--- src/rtl/fft_pkg.sv ---
// Shared types and helpers for the FFT output reorder stage.
package fft_pkg;

    localparam int MAX_LOG_N = 12;

    typedef enum logic [1:0] {
        WAIT_SYNC,
        FILL,
        STREAM
    } state_t;

    // Reverse the low 'width' bits of x; higher result bits are zero.
    function automatic logic [MAX_LOG_N-1:0] bitrev(
        input logic [MAX_LOG_N-1:0] x,
        input int                   width
    );
        logic [MAX_LOG_N-1:0] r;
        r = {<<{x}};
        return r >> (MAX_LOG_N - width);
    endfunction

endpackage

--- src/rtl/fft_bitrev_buffer_dp_ram.sv ---
// Simple dual-port RAM: one write port, one registered read port.
// The read register clears when no read is issued, so it doubles as the zeroed output stage.
module dp_ram #(
    parameter int ADDR_WIDTH = 4,
    parameter int WIDTH      = 66
) (
    input  logic                  clk,
    input  logic                  rst,
    input  logic                  wr_en,
    input  logic [ADDR_WIDTH-1:0] wr_addr,
    input  logic [WIDTH-1:0]      wr_data,
    input  logic                  rd_en,
    input  logic [ADDR_WIDTH-1:0] rd_addr,
    output logic [WIDTH-1:0]      rd_data
);

    logic [WIDTH-1:0] mem [2**ADDR_WIDTH];

    always_ff @(posedge clk) begin
        if (wr_en) begin
            mem[wr_addr] <= wr_data;
        end
    end

    always_ff @(posedge clk or posedge rst) begin
        if (rst) begin
            rd_data <= '0;
        end else if (rd_en) begin
            rd_data <= mem[rd_addr];
        end else begin
            rd_data <= '0;
        end
    end

endmodule

--- src/rtl/fft_bitrev_buffer.sv ---
// Converts a bit-reversed FFT frame stream to natural order via ping-pong banks.
// Constant latency N+1 cycles from input sample 0 to output sample 0.
module fft_bitrev_buffer
    import fft_pkg::*;
#(
    parameter int DATA_WIDTH = 33,
    parameter int LOG_N      = 3
) (
    input  logic                         clk,
    input  logic                         rst,
    input  logic                         sink_sync,
    input  logic signed [DATA_WIDTH-1:0] sink_Re,
    input  logic signed [DATA_WIDTH-1:0] sink_Im,
    output logic                         source_sync,
    output logic                         source_valid,
    output logic signed [DATA_WIDTH-1:0] source_Re,
    output logic signed [DATA_WIDTH-1:0] source_Im
);

    localparam int               N    = 2**LOG_N;
    localparam logic [LOG_N-1:0] LAST = LOG_N'(N - 1);
    localparam logic [LOG_N-1:0] ONE  = LOG_N'(1);

    state_t                  state, state_nxt;
    logic [LOG_N-1:0]        wr_cnt, wr_cnt_nxt, wr_idx;
    logic [LOG_N-1:0]        rd_cnt, rd_idx;
    logic                    wr_bank, wr_en, frame_done, rd_active;
    logic [2*DATA_WIDTH-1:0] rd_data;

    always_ff @(posedge clk or posedge rst) begin
        if (rst) begin
            state <= WAIT_SYNC;
        end else begin
            state <= state_nxt;
        end
    end

    // A sync always writes index 0; in running states it discards any partial frame.
    always_comb begin
        state_nxt  = state;
        wr_en      = 1'b0;
        wr_idx     = '0;
        wr_cnt_nxt = wr_cnt;
        frame_done = 1'b0;
        case (state)
            WAIT_SYNC: begin
                if (sink_sync) begin
                    wr_en      = 1'b1;
                    wr_cnt_nxt = ONE;
                    state_nxt  = FILL;
                end
            end
            FILL, STREAM: begin
                wr_en = 1'b1;
                if (sink_sync) begin
                    wr_cnt_nxt = ONE;
                end else begin
                    wr_idx     = wr_cnt;
                    wr_cnt_nxt = wr_cnt + ONE;
                    if (wr_cnt == LAST) begin
                        frame_done = 1'b1;
                        state_nxt  = STREAM;
                    end
                end
            end
            default: state_nxt = WAIT_SYNC;
        endcase
    end

    always_ff @(posedge clk or posedge rst) begin
        if (rst) begin
            wr_cnt       <= '0;
            wr_bank      <= 1'b0;
            rd_cnt       <= '0;
            rd_active    <= 1'b0;
            source_valid <= 1'b0;
            source_sync  <= 1'b0;
        end else begin
            wr_cnt       <= wr_cnt_nxt;
            source_valid <= rd_active;
            source_sync  <= rd_active && (rd_cnt == '0);
            if (frame_done) begin
                wr_bank   <= ~wr_bank;
                rd_cnt    <= '0;
                rd_active <= 1'b1;
            end else if (rd_active) begin
                rd_cnt <= rd_cnt + ONE;
                if (rd_cnt == LAST) begin
                    rd_active <= 1'b0;
                end
            end
        end
    end

    // The read side always works on the bank not currently being written.
    assign rd_idx = LOG_N'(bitrev(MAX_LOG_N'(rd_cnt), LOG_N));

    dp_ram #(
        .ADDR_WIDTH(LOG_N + 1),
        .WIDTH     (2 * DATA_WIDTH)
    ) u_ram (
        .clk    (clk),
        .rst    (rst),
        .wr_en  (wr_en),
        .wr_addr({wr_bank, wr_idx}),
        .wr_data({sink_Re, sink_Im}),
        .rd_en  (rd_active),
        .rd_addr({~wr_bank, rd_idx}),
        .rd_data(rd_data)
    );

    assign source_Re = rd_data[2*DATA_WIDTH-1:DATA_WIDTH];
    assign source_Im = rd_data[DATA_WIDTH-1:0];

endmodule
--- config.mk ---
export PLATFORM = asap7
export DESIGN_NAME = fft_bitrev_buffer
export DESIGN_NICKNAME = d
export VERILOG_FILES = /design/src/rtl/fft_pkg.sv /design/src/rtl/fft_bitrev_buffer_dp_ram.sv /design/src/rtl/fft_bitrev_buffer.sv
export SDC_FILE = /design/constraint.sdc
export NUM_CORES = 1
export LEC_CHECK = 0
export ABC_AREA = 1
export BUFFER_PORTS_ARGS = -buffer_cell BUFx2_ASAP7_75t_R
export CORE_MARGIN = 1
export CORE_UTILIZATION = 34
export CORNER = TC
export DETAILED_ROUTE_END_ITERATION = 10
export SYNTH_ARGS = -nofsm -noshare
export SYNTH_HDL_FRONTEND = slang
export SYNTH_HIERARCHICAL = 1
export SYNTH_MINIMUM_KEEP_SIZE = 0
export SYNTH_SLANG_ARGS = --single-unit
--- constraint.sdc ---
# times in ps, capacitances in fF
create_clock -name clk -period 450 [get_ports clk]
set_input_delay 22.5 -clock clk [delete_from_list [all_inputs] [get_ports clk]]
set_output_delay 22.5 -clock clk [all_outputs]
set_load 1 [all_outputs]
## After elaboration in Yosys (flattened, before gate mapping)

Memory sizes are Yosys's and may differ from the RTL's.
Cells that the tools add are included.

- Bitwise logic cells: 1
- Add/subtract/negate cells: 2
- Mux-type cells: 22
- Equality and inequality tests: 7
- Reduce and logical (&&, ||, !) cells: 8

Operators by type and width:

| operator | count |
|---|---|
| $mux W66 | 1 |
| $mux W3 | 6 |
| $mux W1 | 9 |
| $add A3 B1 Y3 const B | 2 |
| $eq A3 B3 Y1 const B | 2 |
| $mux W2 | 3 |
| $ne A2 B2 Y1 const B | 3 |
| $pmux W3 S2 | 1 |
| $pmux W2 S2 | 1 |
| $reduce_bool A2 Y1 | 2 |
| $logic_not A3 Y1 | 1 |
| $reduce_and A3 Y1 | 1 |
| $eq A2 B1 Y1 const B | 1 |
| $eq A2 B2 Y1 const B | 1 |
| $logic_not A2 Y1 | 1 |
| $pmux W1 S2 | 1 |
| $reduce_and A2 Y1 | 1 |
| $reduce_or A2 Y1 | 1 |
| $logic_and A1 B1 Y1 | 1 |
| $not A1 Y1 | 1 |

- Logic and storage cells: 49
- Output and inout bits: 68
- Input bits: 69
- Memories kept: 1
- Bits in writable memories: 1056
- Flip-flop bits (word level): 78

Memories:

| name | depth | width | rd ports | clocked after Yosys merged registers in | write ports | line | source |
|---|---|---|---|---|---|---|---|
| u_ram.mem | 16 | 66 | 1 | 0 | 1 | fft_bitrev_buffer_dp_ram.sv:17 | `logic [WIDTH-1:0] mem [2**ADDR_WIDTH];` |

## Logic depth before layout (Yosys ltp)

Gate-level depths: netlist of the first run.

- Depth after elaboration: 5
- Mapped depth: 12

## By module

Netlist of the first run, hierarchy kept.

Modules (own cells, without submodules):

| module | cells each | seq. area each (sq um) | area an instance (sq um) | instances |
|---|---|---|---|---|
| dp_ram | 5911 | 332.949 | 813.754 | 1 |
| fft_bitrev_buffer | 77 | 4.549 | 10.702 | 1 |

## Least setup slack after synthesis of the first run

No wires, ideal clock.

- Path type: reg-to-reg
- Start point: register state[1]
- End point: memory u_ram.mem[4][52]
- Buffers on the path: 3
- Data arrival time: 320.0 ps
- Cell stages (with the launch flop): 12
- Slack: 108.7 ps
- Cells stage by stage: DFFASRHQNx1 > XOR2x2 > NAND2x2 > NOR2x2 > INVx1 > AND3x1 > AND3x1 > BUFx3 > BUFx12f > BUFx6f > NAND2x1 > OAI21x1

RTL lines:

| element | line | source |
|---|---|---|
| from (decl) | fft_bitrev_buffer.sv:24 | `state_t state, state_nxt;` |
| from (signal assigned) | fft_bitrev_buffer.sv:34 | `state <= state_nxt;` |
| $eq A2 B1 Y1 or $eq A2 B2 Y1 (tied branches) | fft_bitrev_buffer.sv:45 | `case (state)` |
| $reduce_or A2 Y1 (*) | fft_bitrev_buffer.sv:45 |  |
| $mux W3 (*) | fft_bitrev_buffer.sv:45 |  |
| via wr_idx[0] | fft_bitrev_buffer.sv:25 | `logic [LOG_N-1:0] wr_cnt, wr_cnt_nxt, wr_idx;` |
| to (decl) | fft_bitrev_buffer_dp_ram.sv:17 |  |

Mark *: on every way through the listed nets, which the timed path passes. The rest lies on a longest branch.

## Final worst setup path of the first run

- Start point: register state[0]
- End point: memory u_ram.mem[3][36]

- Word-level cells in the longest chain between the ends: 5

RTL lines:

| element | line | source |
|---|---|---|
| $eq A2 B1 Y1 or $eq A2 B2 Y1 (tied branches) | fft_bitrev_buffer.sv:45 |  |
| $reduce_or A2 Y1 | fft_bitrev_buffer.sv:45 |  |
| $pmux W1 S2 (*) | fft_bitrev_buffer.sv:45 |  |
| via wr_en | fft_bitrev_buffer.sv:27 | `logic wr_bank, wr_en, frame_done, rd_active;` |
| $mux W1 (*) | fft_bitrev_buffer_dp_ram.sv:20 | `if (wr_en) begin` |
| $mux W1 (not written as such) (*) | fft_bitrev_buffer_dp_ram.sv:21 | `mem[wr_addr] <= wr_data;` |

Marked as above.

==> impl_metrics.py, run 1 <==
metrics = {
    "sta": {
        "finalHoldViolCount": 0,
        "slew_viol_final": 0,
        "max_freq_ghz": 2.33,
        "finClkSkew_ps": 11.2,
        "hold_slack_ps": 14.4,
        "fin_crit_sh_pct": 95.4,
        "min_period_ps": 429,
        "tns_ps": 0,
        "worstMarginPinSlew_ps": 300,
        "rsz0062_at_grt": "no",
        "setup_viol": 0,
        "slew_headroom_pct": 6.16,
    },
    "outcome": {
        "outcome": "finished, final reports clean",
    },
    "routing": {
        "dr.pass1.iters": 4,
        "vias_per_cell": 7.75,
        "antenna_left": 0,
        "drt_iter0_drc": 488,
        "via_count": 50500,
        "drc_errors": 0,
        "wire_per_inst_um": 2.76,
        "totalWireLength_mm": 17.9,
    },
    "flow_run": {
        "cap_violations": 0,
    },
    "grt": {
        "top_usage_layer": "M2",
        "grt_usage_pct": 8.20,
        "grt_pass1_vias": 46100,
        "grtUsagem3_pct": 16.9,
        "grt_max_degree": 97,
        "grtUsagem4_pct": 1.20,
        "grt_pass1_wl_mm": 27.0,
        "overflow": 0,
        "gr-usage-m2_pct": 20.3,
    },
    "clock_tree": {
        "clk_pin_slew_worst_paths_ps": 20,
        "cts_sinks": 1134,
        "cts_buffer_depth": 3,
        "insertion_delay_ps": 98,
        "cts_resized": 0,
        "root_buffer": "BUFx16f",
        "htree_num_levels": 3,
        "cts_tree": "built",
        "cts_buffers": 66,
    },
    "synthesis": {
        "syn_avg_cell_area_sq_um": 0.138,
        "ys_ff_latch": 1134,
        "ys_types": 28,
        "syn_area_sq_um": 824,
        "ys_warn_count": 33,
        "seq_area_frac_synth_pct": 40.9,
        "netlist_instances": 5988,
    },
    "die": {
        "start_util_pct": 34.1,
        "die_y_um": 51.2,
        "coreArea_sq_mm": 0.00242,
        "pin_count": 137,
        "rows": 182,
        "die_w_um": 51.2,
        "die_area_sq_mm": 0.00263,
    },
    "final_layout": {
        "utilization_pct": 35.8,
        "fin_area_sq_um": 866,
        "antenna_cells": 0,
        "drive_gt1_share_pct": 11.3,
        "syn_to_final_growth_pct": 5.08,
        "nNetsFinal": 6074,
    },
    "critical_path": {
        "cp_max_fo": 66,
        "crit_required_ps": 524,
        "cp_data_arrival_time_ps": 503,
        "endpoint_kind": "register",
        "worstSetupStartpointType": "register",
        "crit_type": "register to register",
        "reg2reg_depth": 7,
    },
    "placed_design": {
        "routabilityCongestion": 0.541,
        "placed_area_sq_um": 815,
        "io_buffers": 136,
        "hpwl_mm": 11.2,
    },
    "power_and_ir_drop": {
        "p_leak_nw": 763,
        "total_power_mw": 14.7,
        "power_density_mw_per_mm2": 17000,
        "ir_worst_vdd_mv": 6.91,
    },
    "hold_path": {
        "holdPathStages": 5,
        "hold_class": "input port to register",
    },
}
==> kinds of logic after synthesis <==
family / count (synthesis) / share of synthesized area, %
compound gates: 2253 / 31.6
xor+xnor: 5 / 0.0973
buf+inv: 826 / 8.49
flops: 1134 / 40.9
other cells: 2 / 0.0106
simple gates: 1768 / 18.8
==> stage by stage <==
step	setup slack, ps	instances
final	20.8	6513
after global routing	16.8	6513
after CTS	38.4	6513
after detailed placement	52.0	6219
after global placement	53.7	6219
after floorplan	109	6064
==> cell usage after synthesis <==
| cell | number | area, sq um |
|---|---|---|
| AND2x2 | 70 | 6.12 |
| AND3x1 | 20 | 1.75 |
| AND4x1 | 1 | 0.102 |
| AO21x1 | 69 | 6.04 |
| AOI21x1 | 861 | 100 |
| BUFx12f | 29 | 7.61 |
| BUFx2 | 245 | 17.9 |
| BUFx3 | 191 | 16.7 |
| BUFx4 | 4 | 0.408 |
| BUFx4f | 47 | 5.48 |
| BUFx5 | 19 | 2.22 |
| BUFx6f | 67 | 9.77 |
| DFFASRHQNx1 | 78 | 29.6 |
| DFFHQNx1 | 1056 | 308 |
| INVx1 | 218 | 9.54 |
| INVx2 | 4 | 0.233 |
| INVx4 | 1 | 0.0875 |
| INVx5 | 1 | 0.102 |
| NAND2x1 | 1528 | 134 |
| NAND2x2 | 1 | 0.146 |
| NAND3x1 | 3 | 0.481 |
| NOR2x1 | 140 | 12.2 |
| NOR2x2 | 3 | 0.437 |
| NOR3x1 | 2 | 0.321 |
| OAI21x1 | 1323 | 154 |
| TIEHIx1 | 2 | 0.0875 |
| XNOR2x2 | 2 | 0.321 |
| XOR2x2 | 3 | 0.481 |
==> path summary, 6_finish.rpt <==
kind | to | slack (ps) | start
setup / recovery | u_ram/mem[3][36] | 21 | state[0]
hold / removal | u_ram/mem[8][58] | 14 | sink_Re[25]
setup reg to reg | u_ram/mem[3][36] | 21 | state[0]
hold reg to reg | u_ram/mem[12][9] | 51 | u_ram/mem[12][9]
max in group asynchronous | u_ram/rd_data[52] | 354 | rst
min in group asynchronous | source_valid | 26 | rst
==> repair_timing <==
| action | in CTS | in global routing |
|---|---|---|
| hold buffers | 174 | 0 |
| hold endpoints to repair | 1127 | 0 |
| setup buffers | 0 | 0 |
==> cells in the final DEF, fill, tap and decap left out, types with 69 or more instances in the layout <==
cell	synthesis	final
AND2x2	70	70
AO21x1	69	69
AOI21x1	861	861
BUFx2	245	317
BUFx24	0	71
BUFx6f	67	86
DFFASRHQNx1	78	78
DFFHQNx1	1056	1056
INVx1	218	212
NAND2x1	1528	1528
NOR2x1	140	140
OAI21x1	1323	1323
TIEHIx1	2	78
==> state kept, by name, indices dropped and copies added, names as in the netlist <==
name and count:
rd_cnt 3, wr_bank 1, source_sync 1, u_ram/mem 1056, source_valid 1, state 2, rd_active 1, u_ram/rd_data 66
wr_cnt 3
==> per-layer routing <==
metal,part of all wire [%],wire (um),vias up
M6,0,0,0
M2,43,7750,29300
M1,-,-,19400
M4,5.0,893,243
M5,2.2,399,0
M7,0,0,-
M3,50,8910,1556
==> power breakdown <==
group	total, mW	internal (mW)	switching (mW)
Clock	2.93	1.78	1.14
Sequential	5.90	5.00	0.898
Combinational	5.93	2.10	3.82
==> layout make-up <==
cell class              count  area [sq um]
fillers                 11200          1550
multi-input cells        4026           417
flip-flops and latches   1134           337
repair buffers            475          46.4
clock buffers             104          35.6
well taps                 456          13.3
inverters                 224          10.5
tie cells                  78          3.41
clock inverters            16          2.78
==> critical path, stage by stage, from the launching register on <==
cell         delay (ps)
DFFASRHQNx1          82
XNOR2x2              61
NAND2x1              30
AND3x1               40
AND3x1               45
BUFx24               37
NAND2x1              28
OAI21x1              13
Power figures use the tool's default switching activity.
==> run 2: changes to the inputs <==
--- a/config.mk
+++ b/config.mk
@@ -5,7 +5,7 @@
 export SDC_FILE = /design/constraint.sdc
 export NUM_CORES = 1
 export LEC_CHECK = 0
-export ABC_AREA = 1
+export ABC_AREA = 0
 export BUFFER_PORTS_ARGS = -buffer_cell BUFx2_ASAP7_75t_R
 export CORE_MARGIN = 1
 export CORE_UTILIZATION = 34
==> run 2 against run 1 <==
  * Via count decreased by 9.0%
  * Wire length decreased by 12%
  * Register-to-register slack improved by 4 ps
  * Sequential power increased by 9.8%
  * Clock power decreased by 7.2%
  * Clock skew increased by 1.6 ps
  * Non-clock buffer count increased by 39
  * Maximum frequency increased by 0.96%
  * Total power increased by 3.6%
  * Global-route usage decreased by 0.094 points
  * First-iteration DRC count increased by 140%
  * Worst hold slack got worse by 5.4 ps
==> impl_metrics.py, run 2 <==
metrics = {
    "power_and_ir_drop": {
        "p_leak_nw": 661,
        "power_density_mw_per_mm2": 19900,
        "seq_power_share_pct": 42.4,
        "ir_worst_vdd_mv": 7.66,
        "p_int_mw": 10.5,
        "p_comb_share_pct": 39.8,
        "sw_frac_of_total_pct": 31.3,
        "power_switching_mw": 4.78,
        "power.share.clock_pct": 17.8,
    },
    "final_layout": {
        "final_common_cell": "AO21x1",
        "drive_gt1_share_pct": 22.9,
        "syn_to_final_growth_pct": 7.64,
        "final_cell_mix": "1653 x AO21x1, 1062 x NOR2x1, 1056 x DFFHQNx1",
        "top_regs": "u_ram/mem x1056, u_ram/rd_data x66",
        "multi_input_area_sq_um": 329,
        "fill_cells": 9496,
        "regMostFlops": "u_ram/mem",
        "antenna_cells": 0,
        "largest_register_ffs": 1056,
        "nNetsFinal": 5508,
        "regArea_sq_um": 337,
    },
    "sta": {
        "finClkSkew_ps": 12.8,
        "setup_viol": 0,
        "min_period_ps": 425,
        "fin_crit_sh_pct": 94.5,
        "fin_ws_ps": 24.8,
        "rsz0062_at_grt": "no",
        "finalHoldViolCount": 0,
        "worstMarginPinSlew_ps": 222,
        "max_freq_ghz": 2.35,
        "slew_viol_final": 0,
        "slew_headroom_pct": 30.5,
        "tns_ps": 0,
    },
    "synthesis": {
        "ys_warn_count": 33,
        "synthDominantCellAreaShare_pct": 43.2,
        "synth_area_leaders": "DFFHQNx1 43%, AO21x1 20%, NOR2x1 13%",
        "netlist_instances": 5271,
        "ys_top_cells_by_count": "1653 x AO21x1, 1062 x NOR2x1, 1056 x DFFHQNx1",
        "synth_top_area_cell": "DFFHQNx1",
        "seq_area_frac_synth_pct": 47.3,
        "synthArstFlopShare_pct": 6.88,
        "syn_area_sq_um": 713,
        "syn_avg_cell_area_sq_um": 0.135,
        "ys_types": 38,
        "synth_most_common_cell": "AO21x1",
        "ys_ff_latch": 1134,
        "synthFlopType": "DFFHQNx1",
    },
    "die": {
        "start_util_pct": 34.2,
        "die_y_um": 47.8,
        "die_area_sq_mm": 0.00228,
        "coreArea_sq_mm": 0.00209,
        "die_w_um": 47.8,
        "rows": 169,
        "pin_count": 137,
    },
    "grt": {
        "grt_pass1_vias": 41500,
        "overflow": 0,
        "grt_usage_pct": 8.11,
        "grt_pass1_wl_mm": 23.7,
        "grt_max_degree": 103,
    },
    "routing": {
        "vias_per_cell": 7.77,
        "drt_iter0_drc": 1176,
        "via_count": 45900,
        "totalWireLength_mm": 15.9,
        "dr.pass1.iters": 6,
        "antenna_left": 0,
        "drc_errors": 0,
        "wire_per_inst_um": 2.69,
    },
    "critical_path": {
        "cp_max_fo": 102,
        "reg2reg_setup_slack_ps": 25,
        "r2r_start": "state[0]",
        "crit_required_ps": 541,
        "worstSetupStartpointType": "register",
        "endpoint_kind": "register",
        "reg2reg_to": "u_ram/mem[13][54]",
        "cp_data_arrival_time_ps": 516,
        "reg2reg_depth": 9,
        "crit_type": "register to register",
    },
    "placed_design": {
        "io_buffers": 136,
        "routabilityCongestion": 0.542,
        "hpwl_mm": 8.83,
        "dp_worst_setup_slack_ps": 49.5,
    },
    "hold_path": {
        "holdPathStages": 4,
        "hold_start": "sink_Re[3]",
        "holdPathEnd": "u_ram/mem[0][36]",
        "hold_class": "input port to register",
    },
    "clock_tree": {
        "cts_buffer_depth": 3,
        "cts_sinks": 1134,
        "clk_pin_slew_worst_paths_ps": 18,
        "htree_num_levels": 2,
        "cts_tree": "built",
        "insertion_delay_ps": 103,
        "cts_setup_buffers": 0,
        "cts_buffers": 61,
        "root_buffer": "BUFx16f",
    },
    "outcome": {
        "outcome": "finished, final reports clean",
    },
    "flow_run": {
        "cap_violations": 0,
    },
}
run 2: changes by cell type after synthesis, sizes merged, moves of 472 or more:
cell / previous run / this run
NOR2: 143 / 1064
AO21: 69 / 1653
OAI21: 1323 / 1
AOI21: 861 / 0
NAND2: 1529 / 3
AND2: 70 / 542
run 2: area by class of cell:
cell class,count,share of cell area [%]
clock buffers,101,4.29
clock inverters,12,0.281
inverters,88,0.540
multi-input cells,3562,42.9
flip-flops and latches,1134,44.0
well taps,423,1.61
tie cells,78,0.445
repair buffers,514,5.91
run 2: timing repair:
action,CTS,global route
resized for setup,0,0
endpoints found under the hold margin,1110,0
hold buffers,272,0
run 2: kinds of logic (layout without fill, tap and decap cells):
kind of cell / Yosys count / after routing / synth area share [%]
compound gates: 1923 / 1923 / 25.9
flops: 1134 / 1134 / 47.3
other cells: 2 / 78 / 0.0123
buf+inv: 573 / 715 / 6.43
simple gates: 1635 / 1635 / 20.2
xor+xnor: 4 / 4 / 0.0941
run 2: worst max path at each step:
stage                     startpoint                 to  slack [ps]  depth (start not counted)
final                       state[0]  u_ram/mem[13][54]          25                          9
after global routing        state[1]  u_ram/mem[13][54]           6                         10
after global placement      state[1]   u_ram/mem[7][54]          53                          8
after detailed placement    state[1]   u_ram/mem[7][54]          50                          8
after floorplan             state[1]  u_ram/mem[13][10]         103                          9
after CTS                   state[1]  u_ram/mem[12][38]          42                         10
run 2: power by group through the flow:
stage                     clock, mW  combinational, mW  sequential, mW
after floorplan                   0               5.34            6.49
after global placement            0               5.90            6.58
after detailed placement          0               5.92            6.59
after CTS                      2.75               6.09            6.49
after global routing           2.84               6.39            6.56
final                          2.72               6.08            6.48
run 2: critical path: stages (launching register included):
cell         delay [ps]
DFFASRHQNx1          83
XNOR2x1              39
OR3x1                36
INVx1                28
AND3x1               39
AND3x1               41
BUFx24               39
NOR2x1               25
AO21x1               26
BUFx2                19
run 2: per-stage QoR:
stage               hold slack, ps  area (sq um)  power, mW  util [%]  instances
floorplan                     26.1           716       11.8         -       5347
global placement              58.3           712       12.5      34.1       5527
detailed placement            59.6           712       12.5      34.1       5527
CTS                        0.00976           767       15.3      36.8       5912
global route                  5.42           767       15.8      36.8       5912
finish                        8.95           767       15.3      36.8       5912
run 2: per-layer routing:
layer / up-vias / routed length (um) / track usage (%)
M1: 18000 / - / -
M2: 25800 / 7140 / 21.2
M3: 1976 / 7390 / 16.1
M4: 209 / 1100 / 1.14
M5: 0 / 253 / 1.01
M6: 0 / 0 / 0
M7: - / 0 / 0
==> run 3: changes to the inputs <==
--- a/config.mk
+++ b/config.mk
@@ -11,6 +11,7 @@
 export CORE_UTILIZATION = 34
 export CORNER = TC
 export DETAILED_ROUTE_END_ITERATION = 10
+export MAX_ROUTING_LAYER = M5
 export SYNTH_ARGS = -nofsm -noshare
 export SYNTH_HDL_FRONTEND = slang
 export SYNTH_HIERARCHICAL = 1
==> run 3 against run 2 <==
  * Cell count down 0.20%
  * Worst setup slack better by 5.1 ps
  * Worst hold slack better by 2.7 ps
  * Critical endpoint is now u_ram/mem[7][35]
==> impl_metrics.py, run 3 (synthesized netlist as in run 2, its figures left out) <==
metrics = {
    "sta": {
        "fin_crit_sh_pct": 93.3,
        "min_period_ps": 420,
        "finalHoldViolCount": 0,
        "slew_headroom_pct": 34.7,
        "max_freq_ghz": 2.38,
        "hold_slack_ps": 11.7,
        "tns_ps": 0,
        "slew_viol_final": 0,
        "finClkSkew_ps": 13.9,
        "rsz0062_at_grt": "no",
        "worstMarginPinSlew_ps": 209,
        "setup_viol": 0,
    },
    "grt": {
        "grt_max_degree": 121,
        "grt_pass1_wl_mm": 23.8,
        "grt_pass1_vias": 41400,
        "grt_usage_pct": 10.6,
        "overflow": 0,
    },
    "placed_design": {
        "routabilityCongestion": 0.573,
        "io_buffers": 136,
        "hpwl_mm": 8.95,
        "placed_area_sq_um": 714,
    },
    "critical_path": {
        "cp_slowest_cell": "DFFASRHQNx1",
        "max_stage_delay_ps": 83,
        "critPathTopFamily": "simple AND/OR/NAND/NOR gates",
        "cp_max_fo": 38,
        "cp.buffers_inverters": 2,
        "crit_required_ps": 538,
        "cp_data_arrival_time_ps": 508,
        "worstSetupStartpointType": "register",
        "cp_num_cells": 9,
        "crit_type": "register to register",
        "endpoint_kind": "register",
        "path_cells": "XNOR2x1, OR2x2, NOR2x1, AND2x4, AND4x1, BUFx6f, NOR2x1, AO21x1, BUFx2",
        "crit_top_cell": "NOR2x1",
        "reg2reg_depth": 9,
    },
    "clock_tree": {
        "cts_buffer_depth": 3,
        "cts_sinks": 1134,
        "cts_resized": 0,
        "cts_tree": "built",
        "root_buffer": "BUFx16f",
        "cts_buffers": 60,
        "htree_num_levels": 2,
        "cts_setup_buffers": 0,
        "hold_buffers": 266,
        "insertion_delay_ps": 101,
        "clk_pin_slew_worst_paths_ps": 19,
    },
    "final_layout": {
        "top_regs": "u_ram/mem x1056, u_ram/rd_data x66",
        "nNetsFinal": 5496,
        "final_common_cell": "AO21x1",
        "final_cell_mix": "1653 x AO21x1, 1062 x NOR2x1, 1056 x DFFHQNx1",
        "antenna_cells": 0,
        "drive_gt1_share_pct": 22.7,
        "fin_area_sq_um": 768,
        "regMostFlops": "u_ram/mem",
        "syn_to_final_growth_pct": 7.71,
        "largest_register_ffs": 1056,
    },
    "routing": {
        "via_count": 45500,
        "dr.pass1.iters": 5,
        "m4WireLength_mm": 1.05,
        "drt_iter0_drc": 1097,
        "drc_errors": 0,
        "vias_per_cell": 7.71,
        "wl_m2_mm": 7.23,
        "wl_m3_mm": 7.39,
        "totalWireLength_mm": 15.9,
        "wire_per_inst_um": 2.69,
        "antenna_left": 0,
    },
    "die": {
        "pin_count": 137,
        "coreArea_sq_mm": 0.00209,
        "die_y_um": 47.8,
        "start_util_pct": 34.2,
        "die_w_um": 47.8,
        "die_area_sq_mm": 0.00228,
        "rows": 169,
    },
    "power_and_ir_drop": {
        "power.share.clock_pct": 17.4,
        "ir_worst_vdd_mv": 7.85,
        "p_leak_nw": 663,
        "seq_power_share_pct": 42.5,
        "power_density_mw_per_mm2": 19900,
        "p_int_mw": 10.5,
        "p_comb_share_pct": 40.1,
        "sw_frac_of_total_pct": 31.3,
        "power_switching_mw": 4.77,
    },
    "outcome": {
        "outcome": "finished, final reports clean",
    },
    "flow_run": {
        "cap_violations": 0,
    },
    "hold_path": {
        "hold_class": "input port to register",
        "holdPathStages": 4,
    },
}
==> run 3: final timing paths <==
check,start,slack (ps),end
min reg2reg,rd_active,65,rd_active
min in group asynchronous,rst,28,u_ram/rd_data[8]
max reg2reg,state[1],30,u_ram/mem[7][35]
max in group asynchronous,rst,329,u_ram/rd_data[41]
min,sink_Re[8],12,u_ram/mem[12][41]
max,state[1],30,u_ram/mem[7][35]
==> run 3: through the flow <==
step                worst slack [ps]  utilization [%]  total power, mW  std cells
floorplan                        103                -             11.8       5347
finish                          29.9             36.8             15.3       5900
detailed placement              57.1             34.2             12.6       5522
global route                    16.9             36.8             15.8       5900
CTS                             41.1             36.8             15.3       5900
global placement                62.3             34.2             12.5       5522
==> run 3: cell type report <==
class,count,area (sq um)
inverters,88,4.14
multi-input cells,3562,329
tie cells,78,3.41
clock buffers,98,31.9
clock inverters,14,2.61
fillers,9473,1320
flip-flops and latches,1134,337
repair buffers,503,46.4
well taps,423,12.3
==> run 3: metal layers <==
layer / up-vias / share of wire, % / global-route usage (%)
M7: - / 0 / -
M6: 0 / 0 / -
M5: 0 / 1.4 / 0.903
M4: 158 / 6.6 / 1.26
M3: 1810 / 47 / 16.1
M2: 25600 / 45 / 21.3
M1: 17900 / - / -
==> run 3: power by group through the flow <==
| stage | clock [mW] | combinational, mW | sequential (mW) |
|---|---|---|---|
| final | 2.66 | 6.12 | 6.48 |
| after global routing | 2.77 | 6.43 | 6.56 |
| after CTS | 2.69 | 6.12 | 6.49 |
| after detailed placement | 0 | 5.97 | 6.59 |
| after global placement | 0 | 5.95 | 6.59 |
| after floorplan | 0 | 5.34 | 6.49 |
==> run 3: worst min-delay path: stages <==
cell    delay (ps)
BUFx2           16
BUFx2           19
BUFx2           33
AO21x1          31
